[src/rtl/vote_pkg.sv]
// Shared definitions for the committee voting blocks: FSM states,
// one-hot verdict encodings and committee size.
package vote_pkg;

  localparam int N_VOTERS = 4;

  typedef enum logic [1:0] {
    IDLE    = 2'd0,
    COLLECT = 2'd1,
    EVAL    = 2'd2,
    RESULT  = 2'd3
  } state_t;

  localparam logic [2:0] REJECT = 3'b100;
  localparam logic [2:0] TIE    = 3'b010;
  localparam logic [2:0] PASS   = 3'b001;

endpackage

[src/rtl/vote_tally.sv]
// Combinational 3-way tally of a 4-member ballot: 0-1 yes rejects,
// exactly 2 ties, 3-4 passes.
module vote_tally
  import vote_pkg::*;
(
  input  logic [N_VOTERS-1:0] ballot,
  output logic [2:0]          verdict,
  output logic [2:0]          yes_count
);

  always_comb begin
    yes_count = {2'b00, ballot[0]} + {2'b00, ballot[1]}
              + {2'b00, ballot[2]} + {2'b00, ballot[3]};
    if (yes_count <= 3'd1)
      verdict = REJECT;
    else if (yes_count == 3'd2)
      verdict = TIE;
    else
      verdict = PASS;
  end

endmodule

[src/rtl/vote_session_ctrl.sv]
// Runs one committee ballot: collects one vote per member within a timed
// window, re-votes on ties up to MAX_ROUNDS, and holds the verdict until acked.
module vote_session_ctrl
  import vote_pkg::*;
#(
  parameter int TIMEOUT_CYC = 16,
  parameter int MAX_ROUNDS  = 3,
  parameter int TW          = 5
) (
  input  logic                clk,
  input  logic                rst_n,
  input  logic                start,
  input  logic [N_VOTERS-1:0] vote_valid,
  input  logic [N_VOTERS-1:0] vote_val,
  output logic [N_VOTERS-1:0] vote_ack,
  output logic                result_valid,
  input  logic                result_ack,
  output logic [2:0]          result,
  output logic [2:0]          yes_count,
  output logic [1:0]          round_o,
  output logic                timed_out,
  output logic                busy
);

  localparam logic [TW-1:0] TIMER_LAST = TW'(TIMEOUT_CYC - 1);
  localparam logic [1:0]    LAST_ROUND = 2'(MAX_ROUNDS);

  state_t              state;
  logic [N_VOTERS-1:0] cast;
  logic [N_VOTERS-1:0] ballot;
  logic [TW-1:0]       timer;
  logic [1:0]          round;

  logic [N_VOTERS-1:0] accept;
  logic [N_VOTERS-1:0] cast_next;
  logic [2:0]          tally_verdict;
  logic [2:0]          tally_yes;

  // A member is accepted only once per round; repeat offers are dropped.
  always_comb begin
    accept    = vote_valid & ~cast;
    cast_next = cast | accept;
  end

  vote_tally u_tally (
    .ballot    (ballot & cast),
    .verdict   (tally_verdict),
    .yes_count (tally_yes)
  );

  assign round_o = round;

  always_ff @(posedge clk or negedge rst_n) begin
    if (!rst_n) begin
      state        <= IDLE;
      cast         <= '0;
      ballot       <= '0;
      timer        <= '0;
      round        <= '0;
      vote_ack     <= '0;
      result_valid <= 1'b0;
      result       <= '0;
      yes_count    <= '0;
      timed_out    <= 1'b0;
      busy         <= 1'b0;
    end else begin
      vote_ack <= '0;
      case (state)
        IDLE: begin
          if (start) begin
            state  <= COLLECT;
            round  <= 2'd1;
            cast   <= '0;
            ballot <= '0;
            timer  <= '0;
            busy   <= 1'b1;
          end
        end
        COLLECT: begin
          vote_ack <= accept;
          cast     <= cast_next;
          ballot   <= (ballot & ~accept) | (vote_val & accept);
          timer    <= timer + 1'b1;
          // A full set wins over timeout, even on the final window cycle.
          if (cast_next == {N_VOTERS{1'b1}}) begin
            state     <= EVAL;
            timed_out <= 1'b0;
          end else if (timer == TIMER_LAST) begin
            state     <= EVAL;
            timed_out <= 1'b1;
          end
        end
        EVAL: begin
          if (tally_verdict == TIE && round < LAST_ROUND) begin
            state     <= COLLECT;
            round     <= round + 2'd1;
            cast      <= '0;
            ballot    <= '0;
            timer     <= '0;
            timed_out <= 1'b0;
          end else begin
            state        <= RESULT;
            result       <= tally_verdict;
            yes_count    <= tally_yes;
            result_valid <= 1'b1;
          end
        end
        RESULT: begin
          if (result_ack) begin
            state        <= IDLE;
            result_valid <= 1'b0;
            busy         <= 1'b0;
          end
        end
        default: begin
          state <= IDLE;
          busy  <= 1'b0;
        end
      endcase
    end
  end

endmodule

[config.mk]
export PLATFORM = asap7
export DESIGN_NAME = vote_session_ctrl
export DESIGN_NICKNAME = d
export VERILOG_FILES = /design/src/rtl/vote_pkg.sv /design/src/rtl/vote_tally.sv /design/src/rtl/vote_session_ctrl.sv
export SDC_FILE = /design/constraint.sdc
export NUM_CORES = 1
export LEC_CHECK = 0
export BUFFER_PORTS_ARGS = -buffer_cell BUFx2_ASAP7_75t_R
export CAP_MARGIN = 40
export CORE_UTILIZATION = 51
export CORNER = BC
export CTS_CLUSTER_DIAMETER = 50
export CTS_CLUSTER_SIZE = 20
export DETAILED_ROUTE_END_ITERATION = 12
export GPL_TIMING_DRIVEN = 1
export PLACE_DENSITY = 0.74
export SETUP_SLACK_MARGIN = 2.0
export SYNTH_ARGS = -nofsm -noshare
export SYNTH_HDL_FRONTEND = slang
export SYNTH_SLANG_ARGS = --single-unit
[constraint.sdc]
# times in ps, capacitances in fF
create_clock -name clk -period 250 [get_ports clk]
set_clock_uncertainty 10 [all_clocks]
set_input_delay 25 -clock clk [delete_from_list [all_inputs] [get_ports clk]]
set_output_delay 25 -clock clk [all_outputs]
set_load 3 [all_outputs]
Word level (Yosys, flattened, before mapping)
Cells that the tools add are included.
Widths: inputs -> output; s select.
- bits in registers: 30
- output and inout bits: 15
- logic and storage cells: 80
- input port bits: 12
- muxes and demuxes: 27
- $add $sub $neg: 5
- equality and inequality tests: 12
- bitwise operators: 9
- magnitude comparators: 2
- reduce and logical (&&, ||, !) cells: 14
- operator list (kind ; count):
    $pmux 4 s3 ; 2
    $reduce_and 3->1 ; 6
    $and 4x4->4 ; 4
    $pmux 5 s3 ; 1
    $mux 2 ; 7
    $mux 4 ; 3
    $mux 5 ; 2
    $ne 2x2->1 const B ; 4
    $not 4->4 ; 2
    $or 4x4->4 ; 2
    $pmux 2 s4 ; 1
    $reduce_bool 2->1 ; 4
    $add 3x1->3 ; 2
    $eq 3x2->1 const B ; 2
    $mux 1 ; 6
    $pmux 1 s2 ; 3
    $add 5x1->5 const B ; 1
    $eq 5x4->1 const B ; 1
    $eq 2x2->1 const B ; 2
    $eq 4x4->1 const B ; 1
    $pmux 2 s2 ; 1
    $le 3x1->1 const B ; 1
    $mux 3 ; 1
    $ne 3x3->1 const B ; 1
    other kinds (9) ; 9

Depth between registers and ports, before layout
Gate-level depths: netlist of the first run.
- depth in word-level cells: 11
- gate-level depth with buffers: 8
- mapped depth without buffers: 7

Hierarchy
Synthesis of the first run repeated with hierarchy kept, for this count alone.
- cell total of the unflattened synthesis: 170
- area, all modules: 23.751 um^2
- by module, submodules not included (module ; times used ; area an instance (um^2) ; cells each):
    vote_session_ctrl ; 1 ; 22.439 ; 158
    vote_tally ; 1 ; 1.312 ; 12

Worst setup path after synthesis of the first run
Ideal clock, no wire load.
- path type: reg-to-reg
- from: register cast[1]
- to: register ballot[3]
- period minus slack after synthesis: 271.9 ps
- arrival time: 256.1 ps
- stages on the path, launching flop included: 9
- slack: -21.9 ps
- cells stage by stage: DFFASRHQNx1 NOR2x1 XNOR2x2 FAx1 INVx1 AND4x2 AOI21x1 BUFx6f AO221x2
- word-level cells in the longest chain between the ends: 11
- elaborated cells on any way between the ends: 12
- classes of those cells: add/sub (3); order compare (1); eq/ne (3); mux (2); bitwise (1); reduce/logical (2)
- ends and longest elaborated chain (what ; line ; source):
    start: declaration ; vote_session_ctrl.sv:29 ; logic [N_VOTERS-1:0] cast;
    start signal: assignment ; vote_session_ctrl.sv:81 ; cast <= cast_next;
    $and 4x4->4 (*) ; vote_session_ctrl.sv:46 ; .ballot (ballot & cast),
    $add 1x1->2 (*) ; vote_tally.sv:12 ; yes_count = {2'b00, ballot[0]} + {2'b00, ballot[1]}
    $add 3x1->3 (*) (2 in a row) ; vote_tally.sv:13 ; + {2'b00, ballot[2]} + {2'b00, ballot[3]};
    net tally_yes[0] ; vote_session_ctrl.sv:37 ; logic [2:0] tally_yes;
    branches (longest 2 deep; another with $le 3x1->1) ; -- ;
    $mux 3 (*) ; vote_tally.sv:14 ; if (yes_count <= 3'd1)
    $eq 3x2->1 (*) ; vote_session_ctrl.sv:94 ; if (tally_verdict == TIE && round < LAST_ROUND) begin
    $logic_and 1x1->1 (*) ; vote_session_ctrl.sv:94 ;
    $ne 2x2->1 (no line) (*) ; -- ;
    $reduce_and 3->1 (no line) (*) ; -- ;
    end signal: assignment ; vote_session_ctrl.sv:82 ; ballot <= (ballot & ~accept) | (vote_val & accept);
    end: declaration ; vote_session_ctrl.sv:30 ; logic [N_VOTERS-1:0] ballot;
Mark *: on every way through the listed nets, which the timed path passes.
A chain may end at the register's enable or synchronous reset.

Final worst setup path of the first run
- from: register ballot[0]
- to: register ballot[3]
- word-level cells in the longest chain between the ends: 11
- elaborated cells on any way between the ends: 12
- classes of those cells: add/sub (3); order compare (1); eq/ne (3); mux (2); bitwise (1); reduce/logical (2)
- ends and longest elaborated chain (what ; line):
    $and 4x4->4 (*) ; vote_session_ctrl.sv:46
    $add 1x1->2 (*) ; vote_tally.sv:12
    $add 3x1->3 (*) (2 in a row) ; vote_tally.sv:13
    net tally_yes[0] ; vote_session_ctrl.sv:37
    branches (longest 2 deep; another with $le 3x1->1) ; --
    $mux 3 (*) ; vote_tally.sv:14
    $eq 3x2->1 (*) ; vote_session_ctrl.sv:94
    $logic_and 1x1->1 (*) ; vote_session_ctrl.sv:94
    $ne 2x2->1 (no line) (*) ; --
    $reduce_and 3->1 (no line) (*) ; --
Marks and branches as above.

==> flow_metrics.py, run 1 <==
metrics = {
    "synth": {
        "syn-cell-area_um2": 23.7,
        "syn_area_per_cell_um2": 0.139,
        "ys_seq_elements": 30,
        "yosys_warnings": 1,
        "synth_top_area_share_pct": 47.9,
        "yosys.area.top_type": "DFFASRHQNx1",
        "syn_inst": 171,
        "yosys-top-cells-area": "DFFASRHQNx1 48%, INVx1 7.0%, AO21x1 6.3%",
        "ys_types": 30,
        "ys_seq_area_share_pct": 47.9,
    },
    "final_layout": {
        "multiInputGateArea_um2": 10.2,
        "regArea_um2": 11.4,
        "drive_above_1_share_pct": 35.3,
        "final_cells": 297,
        "insertedDiodeCount": 0,
        "syn_to_final_growth_pct": 28.1,
        "final_nets": 262,
        "fin_util_pct": 69.5,
        "fillers": 225,
    },
    "critical_path": {
        "crit_slowest_cell": "DFFASRHQNx1",
        "crit-reg2reg-launch": "ballot[0]",
        "cp_data_arrival_time_ps": 261,
        "start_kind": "flop",
        "reg2reg_setup_slack_ps": 12,
        "timing.rr.end": "ballot[3]",
        "r2r_cells": 7,
        "cp.required_ps": 273,
        "crit_chain": "NOR2x1, XNOR2x2, FAx1, INVx1, AND4x2, AOI21x1, AO221x2",
        "cp-end-kind": "flop",
        "cp_max_fo": 7,
        "max_stage_delay_ps": 47,
        "path_class": "flop to flop",
    },
    "global_route": {
        "gr-total-overflow": 0,
        "grt_util_all_layers_pct": 7.83,
        "grt_first_pass_wirelength_um": 760,
        "grt_pass1_vias": 1707,
        "grt_max_degree": 31,
    },
    "die": {
        "rows": 24,
        "die_area_um2": 77.8,
        "coreArea_um2": 43.7,
        "ios": 27,
        "die_w_um": 8.82,
        "die_h_um": 8.82,
        "start_util_pct": 54.3,
    },
    "routing": {
        "finalWirelength_um": 460,
        "ant_nets": 0,
        "drt-initial-drc-count": 27,
        "wl_per_cell_um": 1.55,
        "dr.pass1.iters": 2,
        "vias_per_cell": 6.27,
        "drc": 0,
        "vias": 1862,
    },
    "place": {
        "post-dp-hpwl_um": 336,
        "gp_congestion": 0.507,
        "io_buffers": 26,
        "dp_cells": 276,
    },
    "run": {
        "maxCapViolCount": 0,
    },
    "clock_network": {
        "cts_resized": 0,
        "numCtsBuffers": 5,
        "clock-sinks": 30,
        "cts_tree": "built",
        "cts_root_buffer": "BUFx2",
        "cts_max_level": 2,
        "clk_latency_ps": 37,
        "clock_path_buffers": 2,
        "cts.clk_slew.worst_paths_ps": 21,
    },
    "sta": {
        "rsz0062_at_grt": "true",
        "clock.fmax_mhz": 4210,
        "final-setup-viol-count": 0,
        "hold_ws_ps": 0.724,
        "hold_viol_final": 0,
        "period_needed_ps": 238,
        "slew_headroom_pct": 68.9,
        "drv_slew": 0,
        "finalCritPeriodShare_pct": 95.1,
        "finalSetupTns_ps": 0,
        "tightest_slew_ps": 99.4,
    },
    "power_and_ir_drop": {
        "p_leak_nw": 14.2,
        "power.total_mw": 0.987,
        "power.density_nw_per_um2": 32500,
        "max-vdd-ir-drop_uv": 5590,
    },
    "run_status": {
        "status": "completed",
    },
    "worst_hold_path": {
        "hold_class": "input port to asynchronous set/reset pin",
    },
}
## placed cells by master (no fill, tap or decap), types with 2 or more instances in the layout
cell	n
AND2x2	3
AND3x1	10
AND4x1	2
AND5x1	2
AO21x1	17
AO221x1	4
AO221x2	3
AO22x1	2
AOI21x1	5
BUFx12	2
BUFx2	42
BUFx3	10
DFFASRHQNx1	30
INVx1	38
NAND2x1	5
NOR2x1	4
OA211x2	7
OA21x2	12
OAI21x1	2
OR2x2	4
OR3x1	4
OR4x1	3
TIEHIx1	30
XNOR2x2	2
## synthesized netlist by cell type
cell,number
AO21x1,17
AO22x1,2
AND2x2,3
OR3x1,4
BUFx3,1
FAx1,1
AND4x1,2
XNOR2x1,1
OR4x1,3
AO221x2,3
AND5x1,2
OR2x2,4
BUFx6f,1
OA21x2,12
XNOR2x2,2
AND3x1,10
NOR2x1,4
MAJx2,1
OAI21x1,2
BUFx2,4
OA211x2,7
DFFASRHQNx1,30
NAND2x1,5
OR4x2,1
TIEHIx1,1
INVx1,38
AND4x2,1
AO221x1,4
AOI21x1,4
OAI22x1,1
## layer usage
metal / wire length, um / global-route usage (%)
M2: 158 / 16.8
M3: 233 / 15.9
M4: 48 / 2.34
M5: 20 / 3.23
M6: 0 / 0
M7: 0 / 0
## report_power, final
part           internal (mW)  switching (mW)
clock network         0.0806          0.0618
registers              0.265          0.0497
logic                  0.254           0.276
## what timing repair did
item                                    4_1_cts  5_1_grt
gates cloned                                  1        0
endpoints found under the setup margin        3        7
hold endpoints to repair                     40        0
pin swaps                                     1        6
hold buffers                                 11        0
setup buffers                                 0        2
## critical path: cells and delay by family, from the launching register on
kind            cells  cell delay [ps]
compound gates      2               48
xor+xnor            1               27
fa+ha+maj           1               43
buf+inv             1               14
flops               1               47
simple gates        2               43
## sequential cells by signal, indices dropped and copies added, names as in the netlist
register and flops:
result 3, timed_out 1, round_o 2, yes_count 3, cast 4, timer 5, busy 1, state 2
ballot 4, result_valid 1, vote_ack 4
## cells by family after synthesis
kind of cell | count (synthesis) | synth area share [%]
xor gates and xnor gates | 3 | 2.09
AOI/OAI and AO/OA | 52 | 24.0
adders and majority gates | 2 | 1.41
other | 1 | 0.184
DFF | 30 | 47.9
and+or+nand+nor | 39 | 15.2
buffers and inverters | 44 | 9.21
## stage by stage
stage,area (um^2),setup slack [ps]
6_report,30.4,12.3
5_1_grt,30.4,1.92
4_1_cts,30.2,6.12
3_5_place_dp,28.5,2.89
3_3_place_gp,28.5,7.54
2_1_floorplan,25.0,-19.9
## how the worst max path moves through the flow
stage | start | to | slack, ps | cells after the start
finish | ballot[0] | ballot[3] | 12 | 7
global route | cast[1] | ballot[2] | 2 | 7
CTS | cast[1] | round_o[0] | 6 | 7
detailed placement | cast[1] | ballot[3] | 3 | 7
global placement | ballot[1] | ballot[2] | 8 | 7
floorplan | cast[1] | ballot[3] | -20 | 8
## layout make-up
type / count / share of cell area (%)
flip-flops and latches: 30 / 37.4
multi-input cells: 97 / 33.7
repair buffers: 47 / 11.8
inverters: 38 / 5.47
well taps: 48 / 4.60
tie cells: 30 / 4.32
clock buffers: 7 / 2.73
No activity file was read; power rests on OpenSTA's default activity.
==> run 2: changes to the inputs <==
--- a/config.mk
+++ b/config.mk
@@ -7,13 +7,13 @@
 export LEC_CHECK = 0
 export BUFFER_PORTS_ARGS = -buffer_cell BUFx2_ASAP7_75t_R
 export CAP_MARGIN = 40
-export CORE_UTILIZATION = 51
+export CORE_UTILIZATION = 56
 export CORNER = BC
 export CTS_CLUSTER_DIAMETER = 50
 export CTS_CLUSTER_SIZE = 20
 export DETAILED_ROUTE_END_ITERATION = 12
 export GPL_TIMING_DRIVEN = 1
-export PLACE_DENSITY = 0.74
+export PLACE_DENSITY = 0.77
 export SETUP_SLACK_MARGIN = 2.0
 export SYNTH_ARGS = -nofsm -noshare
 export SYNTH_HDL_FRONTEND = slang
==> constraint.sdc (replaced) <==
# times in ps, capacitances in fF
create_clock -name clk -period 224 [get_ports clk]
set_clock_uncertainty 10 [all_clocks]
set_input_delay 22.4 -clock clk [delete_from_list [all_inputs] [get_ports clk]]
set_output_delay 22.4 -clock clk [all_outputs]
set_load 3 [all_outputs]
==> run 2 against run 1 <==
Against the previous run: the run now ends with negative setup slack unresolved; power increased by 9.8%; setup slack got worse by 27 ps; die area decreased by 6.9%; fmax shrank 0.57%; non-clock buffer count up 9; register-to-register slack worse by 27 ps; via count increased by 1.6%; clock power is 26% lower; sequential share of layout area decreased by 0.53 points; critical path type unchanged; largest cell class unchanged.
==> flow_metrics.py, run 2 (synthesis results as in run 1) <==
metrics = {
    "run_status": {
        "status": "complete, but fails checks",
        "violations": "negative setup slack",
    },
    "clock_network": {
        "cts_max_level": 2,
        "cts_tree": "built",
        "clk_latency_ps": 36,
        "clock_path_buffers": 2,
        "cts.clk_slew.worst_paths_ps": 19,
        "cts_root_buffer": "BUFx2",
        "numCtsBuffers": 5,
        "clock-sinks": 30,
    },
    "place": {
        "io_buffers": 26,
        "gp_congestion": 0.506,
        "placed_area_um2": 28.9,
        "dp_cells": 280,
        "pre_cts_ws_ps": -22.1,
        "post-dp-hpwl_um": 336,
    },
    "critical_path": {
        "reg2reg_setup_slack_ps": -15,
        "crit_family": "compound AO/OA/AOI/OAI gates",
        "crit-reg2reg-launch": "ballot[1]",
        "crit_chain": "NOR2x1, XNOR2x2, FAx1, INVx1, AND4x2, AOI21x1, AO221x2",
        "cp_max_fo": 7,
        "path_buf_inv": 1,
        "start_kind": "flop",
        "max_stage_delay_ps": 46,
        "path_class": "flop to flop",
        "r2r_cells": 7,
        "cp-startpoint": "ballot[1]",
        "path_depth": 7,
        "cp.required_ps": 246,
        "timing.rr.end": "timer[4]",
        "cp-endpoint": "timer[4]",
        "cp_data_arrival_time_ps": 261,
        "cp-end-kind": "flop",
        "crit_slowest_cell": "DFFASRHQNx1",
    },
    "routing": {
        "dr.pass1.iters": 2,
        "drt-initial-drc-count": 27,
        "wl_m3_um": 241,
        "dr_wl_m4_um": 47,
        "vias": 1892,
        "wl_m2_um": 146,
        "vias_per_cell": 6.22,
        "drc": 0,
        "wl_per_cell_um": 1.48,
        "finalWirelength_um": 451,
        "ant_nets": 0,
    },
    "sta": {
        "drv_slew": 0,
        "rsz0062_at_grt": "true",
        "slew_headroom_pct": 70.2,
        "final-setup-viol-count": 22,
        "clock.fmax_mhz": 4180,
        "hold_viol_final": 0,
        "fin_ws_ps": -15.0,
        "period_needed_ps": 239,
        "tightest_slew_ps": 95.4,
        "finalCritPeriodShare_pct": 107,
    },
    "global_route": {
        "grt_max_degree": 31,
        "grt_pass1_vias": 1839,
        "grt_first_pass_wirelength_um": 768,
        "grt_util_all_layers_pct": 8.58,
        "gr-total-overflow": 0,
    },
    "final_layout": {
        "final_cells": 304,
        "fin_util_pct": 76.6,
        "largest_reg_flops": 5,
        "final_common_cell": "BUFx2",
        "multiInputGateArea_um2": 10.3,
        "design_area_um2": 30.8,
        "final_cell_mix": "46 x BUFx2, 38 x INVx1, 30 x DFFASRHQNx1, 30 x TIEHIx1",
        "largest-register": "timer",
        "fillers": 217,
        "insertedDiodeCount": 0,
        "drive_above_1_share_pct": 38.0,
        "regArea_um2": 11.4,
        "syn_to_final_growth_pct": 29.9,
        "final_nets": 271,
    },
    "die": {
        "rows": 23,
        "die_area_um2": 72.4,
        "coreArea_um2": 40.2,
        "ios": 27,
        "die_w_um": 8.51,
        "start_util_pct": 59.0,
        "die_h_um": 8.51,
    },
    "power_and_ir_drop": {
        "p_leak_nw": 14.6,
        "power.density_nw_per_um2": 35100,
        "max-vdd-ir-drop_uv": 11900,
        "power.total_mw": 1.08,
    },
    "worst_hold_path": {
        "hold_class": "input port to asynchronous set/reset pin",
    },
    "run": {
        "maxCapViolCount": 0,
    },
}
-- run 2: how the worst min path moves through the flow --
stage | from | end | slack, ps | cells past startpoint
floorplan | rst_n | ballot[0] | -5 | 0
global placement | vote_valid[2] | vote_ack[2] | 28 | 2
detailed placement | vote_valid[2] | vote_ack[2] | 28 | 2
CTS | vote_valid[1] | vote_ack[1] | 0.2 | 3
global route | vote_valid[1] | vote_ack[1] | 0.3 | 3
finish | rst_n | yes_count[2] | 0.1 | 2
-- run 2: cell type report --
class,count,share of cell area (%)
tie cells,30,4.26
inverters,38,5.39
repair buffers,56,14.0
well taps,46,4.35
flip-flops and latches,30,36.9
multi-input cells,97,33.4
clock buffers,7,1.65
-- run 2: power by group --
part	internal, mW	leakage [nW]	switching (mW)
Clock	0.0413	0.304	0.0638
Sequential	0.296	3.33	0.0554
Combinational	0.308	11.0	0.319
Total	0.645	14.6	0.438
-- run 2: repair_timing --
item                                    CTS  global route
endpoints found under the setup margin   23            24
gates cloned                              1             0
setup buffers                             2             1
pin swaps                                12             4
resized for setup                         1             0
hold endpoints to repair                 41             1
hold buffers                             12             1
-- run 2: worst register-to-register path, stage by stage, from the launching register on --
cell and delay (ps):
DFFASRHQNx1 46, NOR2x1 12, XNOR2x2 28, FAx1 45
INVx1 14, AND4x2 32, AOI21x1 18, AO221x2 30
-- run 2: per-layer routing --
layer	part of all wire, %	track usage [%]
M2	32	17.0
M3	53	19.0
M4	10	3.28
M5	3.3	2.44
M6	0	0
M7	0	0
-- run 2: metrics by stage --
step / setup TNS (ps) / hold WS, ps
floorplan: -707 / -4.50
global placement: -161 / 28.1
detailed placement: -269 / 28.5
CTS: -153 / 0.205
global route: -333 / 0.296
finish: -142 / 0.0982
==> run 3: changes to the inputs <==
--- a/config.mk
+++ b/config.mk
@@ -5,6 +5,7 @@
 export SDC_FILE = /design/constraint.sdc
 export NUM_CORES = 1
 export LEC_CHECK = 0
+export ABC_AREA = 1
 export BUFFER_PORTS_ARGS = -buffer_cell BUFx2_ASAP7_75t_R
 export CAP_MARGIN = 40
 export CORE_UTILIZATION = 56
@@ -13,7 +14,7 @@
 export CTS_CLUSTER_SIZE = 20
 export DETAILED_ROUTE_END_ITERATION = 12
 export GPL_TIMING_DRIVEN = 1
-export PLACE_DENSITY = 0.77
+export PLACE_DENSITY = 0.76
 export SETUP_SLACK_MARGIN = 2.0
 export SYNTH_ARGS = -nofsm -noshare
 export SYNTH_HDL_FRONTEND = slang
==> run 3 against run 2 <==
Against the previous run: the flow finishes with violations (negative hold slack, negative setup slack); sequential cell count is the same; fmax is 1.7% lower; clock-buffer cell count increased by 1; power is 17% higher; die area up 11%; synthesized cell count rose by 16%; via count increased by 1.5%; global-route usage is 0.68 points lower; routed wire length rose by 2.4%; critical endpoint is now timed_out; largest cell class is now multi-input gates.
==> flow_metrics.py, run 3 <==
metrics = {
    "run_status": {
        "status": "complete, but fails checks",
        "violations": "negative hold slack, negative setup slack",
    },
    "synth": {
        "synth_common_cells": "38 x INVx1, 30 x DFFASRHQNx1, 26 x OAI21x1",
        "syn-cell-area_um2": 27.0,
        "ys_types": 27,
        "ys_seq_elements": 30,
        "syn_area_per_cell_um2": 0.137,
        "ys_seq_area_share_pct": 42.1,
        "post-synth-top-count-cell": "INVx1",
        "syn_inst": 198,
        "yosys_most_used_dff": "DFFASRHQNx1",
        "yosys_warnings": 1,
        "synthArstFlopShare_pct": 100,
        "yosys-top-cells-area": "DFFASRHQNx1 42%, OAI21x1 11%, INVx1 6.1%",
        "yosys.area.top_type": "DFFASRHQNx1",
        "synth_top_area_share_pct": 42.1,
    },
    "clock_network": {
        "clk_latency_ps": 36,
        "cts.clk_slew.worst_paths_ps": 21,
        "cts_tree": "built",
        "cts_root_buffer": "BUFx2",
        "numCtsBuffers": 5,
        "clock-sinks": 30,
        "clock_path_buffers": 2,
        "cts_max_level": 2,
    },
    "sta": {
        "slew_headroom_pct": 69.6,
        "period_needed_ps": 243,
        "tightest_slew_ps": 97.3,
        "rsz0062_at_grt": "true",
        "finalCritPeriodShare_pct": 109,
        "hold_viol_final": 1,
        "fin_ws_ps": -19.1,
        "hold_ws_ps": -0.779,
        "final-setup-viol-count": 24,
        "drv_slew": 0,
        "clock.fmax_mhz": 4110,
    },
    "critical_path": {
        "cp.required_ps": 237,
        "crit-reg2reg-launch": "cast[0]",
        "cp_max_fo": 7,
        "cp_data_arrival_time_ps": 256,
        "cp-end-kind": "flop",
        "start_kind": "flop",
        "r2r_cells": 10,
        "timing.rr.end": "timed_out",
        "reg2reg_setup_slack_ps": -19,
        "path_class": "flop to flop",
    },
    "die": {
        "coreArea_um2": 46.7,
        "start_util_pct": 57.9,
        "ios": 27,
        "rows": 25,
        "die_h_um": 8.95,
        "die_area_um2": 80.0,
        "die_w_um": 8.95,
    },
    "final_layout": {
        "syn_to_final_growth_pct": 32.1,
        "largest_reg_flops": 5,
        "fin_util_pct": 76.5,
        "final_nets": 312,
        "drive_above_1_share_pct": 34.7,
        "fillers": 249,
        "final_cell_mix": "47 x BUFx2, 38 x INVx1, 30 x DFFASRHQNx1, 30 x TIEHIx1, 27 x BUFx3",
        "insertedDiodeCount": 0,
        "final_cells": 350,
        "design_area_um2": 35.7,
        "largest-register": "timer",
        "final_common_cell": "BUFx2",
    },
    "worst_hold_path": {
        "hold_class": "input port to asynchronous set/reset pin",
    },
    "routing": {
        "drc": 0,
        "vias": 1921,
        "wl_per_cell_um": 1.32,
        "drt-initial-drc-count": 17,
        "ant_nets": 0,
        "finalWirelength_um": 462,
        "vias_per_cell": 5.49,
        "dr.pass1.iters": 3,
    },
    "power_and_ir_drop": {
        "p_leak_nw": 18.7,
        "power.total_mw": 1.26,
        "max-vdd-ir-drop_uv": 7520,
        "power.density_nw_per_um2": 35400,
    },
    "global_route": {
        "grt_pass1_vias": 1815,
        "grt_util_all_layers_pct": 7.90,
        "grt_max_degree": 31,
        "grt_first_pass_wirelength_um": 794,
        "gr-total-overflow": 0,
    },
    "place": {
        "placed_area_um2": 33.4,
        "io_buffers": 26,
        "dp_cells": 323,
        "post-dp-hpwl_um": 359,
        "gp_congestion": 0.513,
    },
    "run": {
        "maxCapViolCount": 0,
    },
}
-- run 3: cells by family (layout without fill, tap and decap cells) --
| logic type | Yosys count | in the layout | synth area share, % |
|---|---|---|---|
| simple gates | 63 | 63 | 23.9 |
| compound gates | 55 | 55 | 22.5 |
| buf+inv | 46 | 119 | 9.33 |
| flops | 30 | 30 | 42.1 |
| xor+xnor | 2 | 2 | 1.19 |
| fa+ha+maj | 1 | 1 | 0.755 |
| other cells | 1 | 30 | 0.162 |
-- run 3: worst max-delay path, stage by stage (launching register included) --
cell and delay (ps):
DFFASRHQNx1 52, NOR2x2 11, XNOR2x2 27, FAx1 19, INVx1 19, AOI21x1 17
BUFx3 17, OAI21x1 7, OAI21x1 26, NAND3x1 12, NAND2x1 11
-- run 3: metal layers --
metal	wire length, um	track usage, %
M2	167	16.4
M5	20	3.08
M4	32	2.10
M6	0	0
M7	0	0
M3	242	16.8
-- run 3: stage by stage --
step	setup slack, ps	setup TNS (ps)
6_report	-19.1	-307
5_1_grt	-27.3	-485
4_1_cts	-17.9	-302
3_5_place_dp	-36.8	-775
3_3_place_gp	-33.4	-725
2_1_floorplan	-61.3	-1154
-- run 3: layout make-up --
class / instances / area, um^2 / area share (%)
inverters: 40 / 1.78 / 4.98
well taps: 50 / 1.46 / 4.08
repair buffers: 71 / 5.79 / 16.2
tie cells: 30 / 1.31 / 3.67
clock buffers: 8 / 0.846 / 2.37
flip-flops and latches: 30 / 11.4 / 31.8
multi-input cells: 121 / 13.2 / 36.8
-- run 3: power by group --
group          total, mW  leakage [nW]  switching, mW  internal (mW)
Clock              0.154         0.641         0.0682         0.0855
Combinational      0.767          14.7          0.441          0.326
Sequential         0.342          3.29         0.0594          0.283
-- run 3: timing repair --
item / in CTS / in global routing
endpoints found under the setup margin: 24 / 24
hold endpoints to repair: 39 / 3
hold buffers: 12 / 3
resized for setup: 0 / 1
setup buffers: 4 / 0
pin swaps: 11 / 6
-- run 3: worst max path at each step --
stage,startpoint,end,slack [ps]
2_1_floorplan,cast[0],ballot[2],-61
3_3_place_gp,cast[0],timer[1],-33
3_5_place_dp,cast[0],timed_out,-37
4_1_cts,cast[1],timed_out,-18
5_1_grt,cast[1],timed_out,-27
6_report,cast[0],timed_out,-19
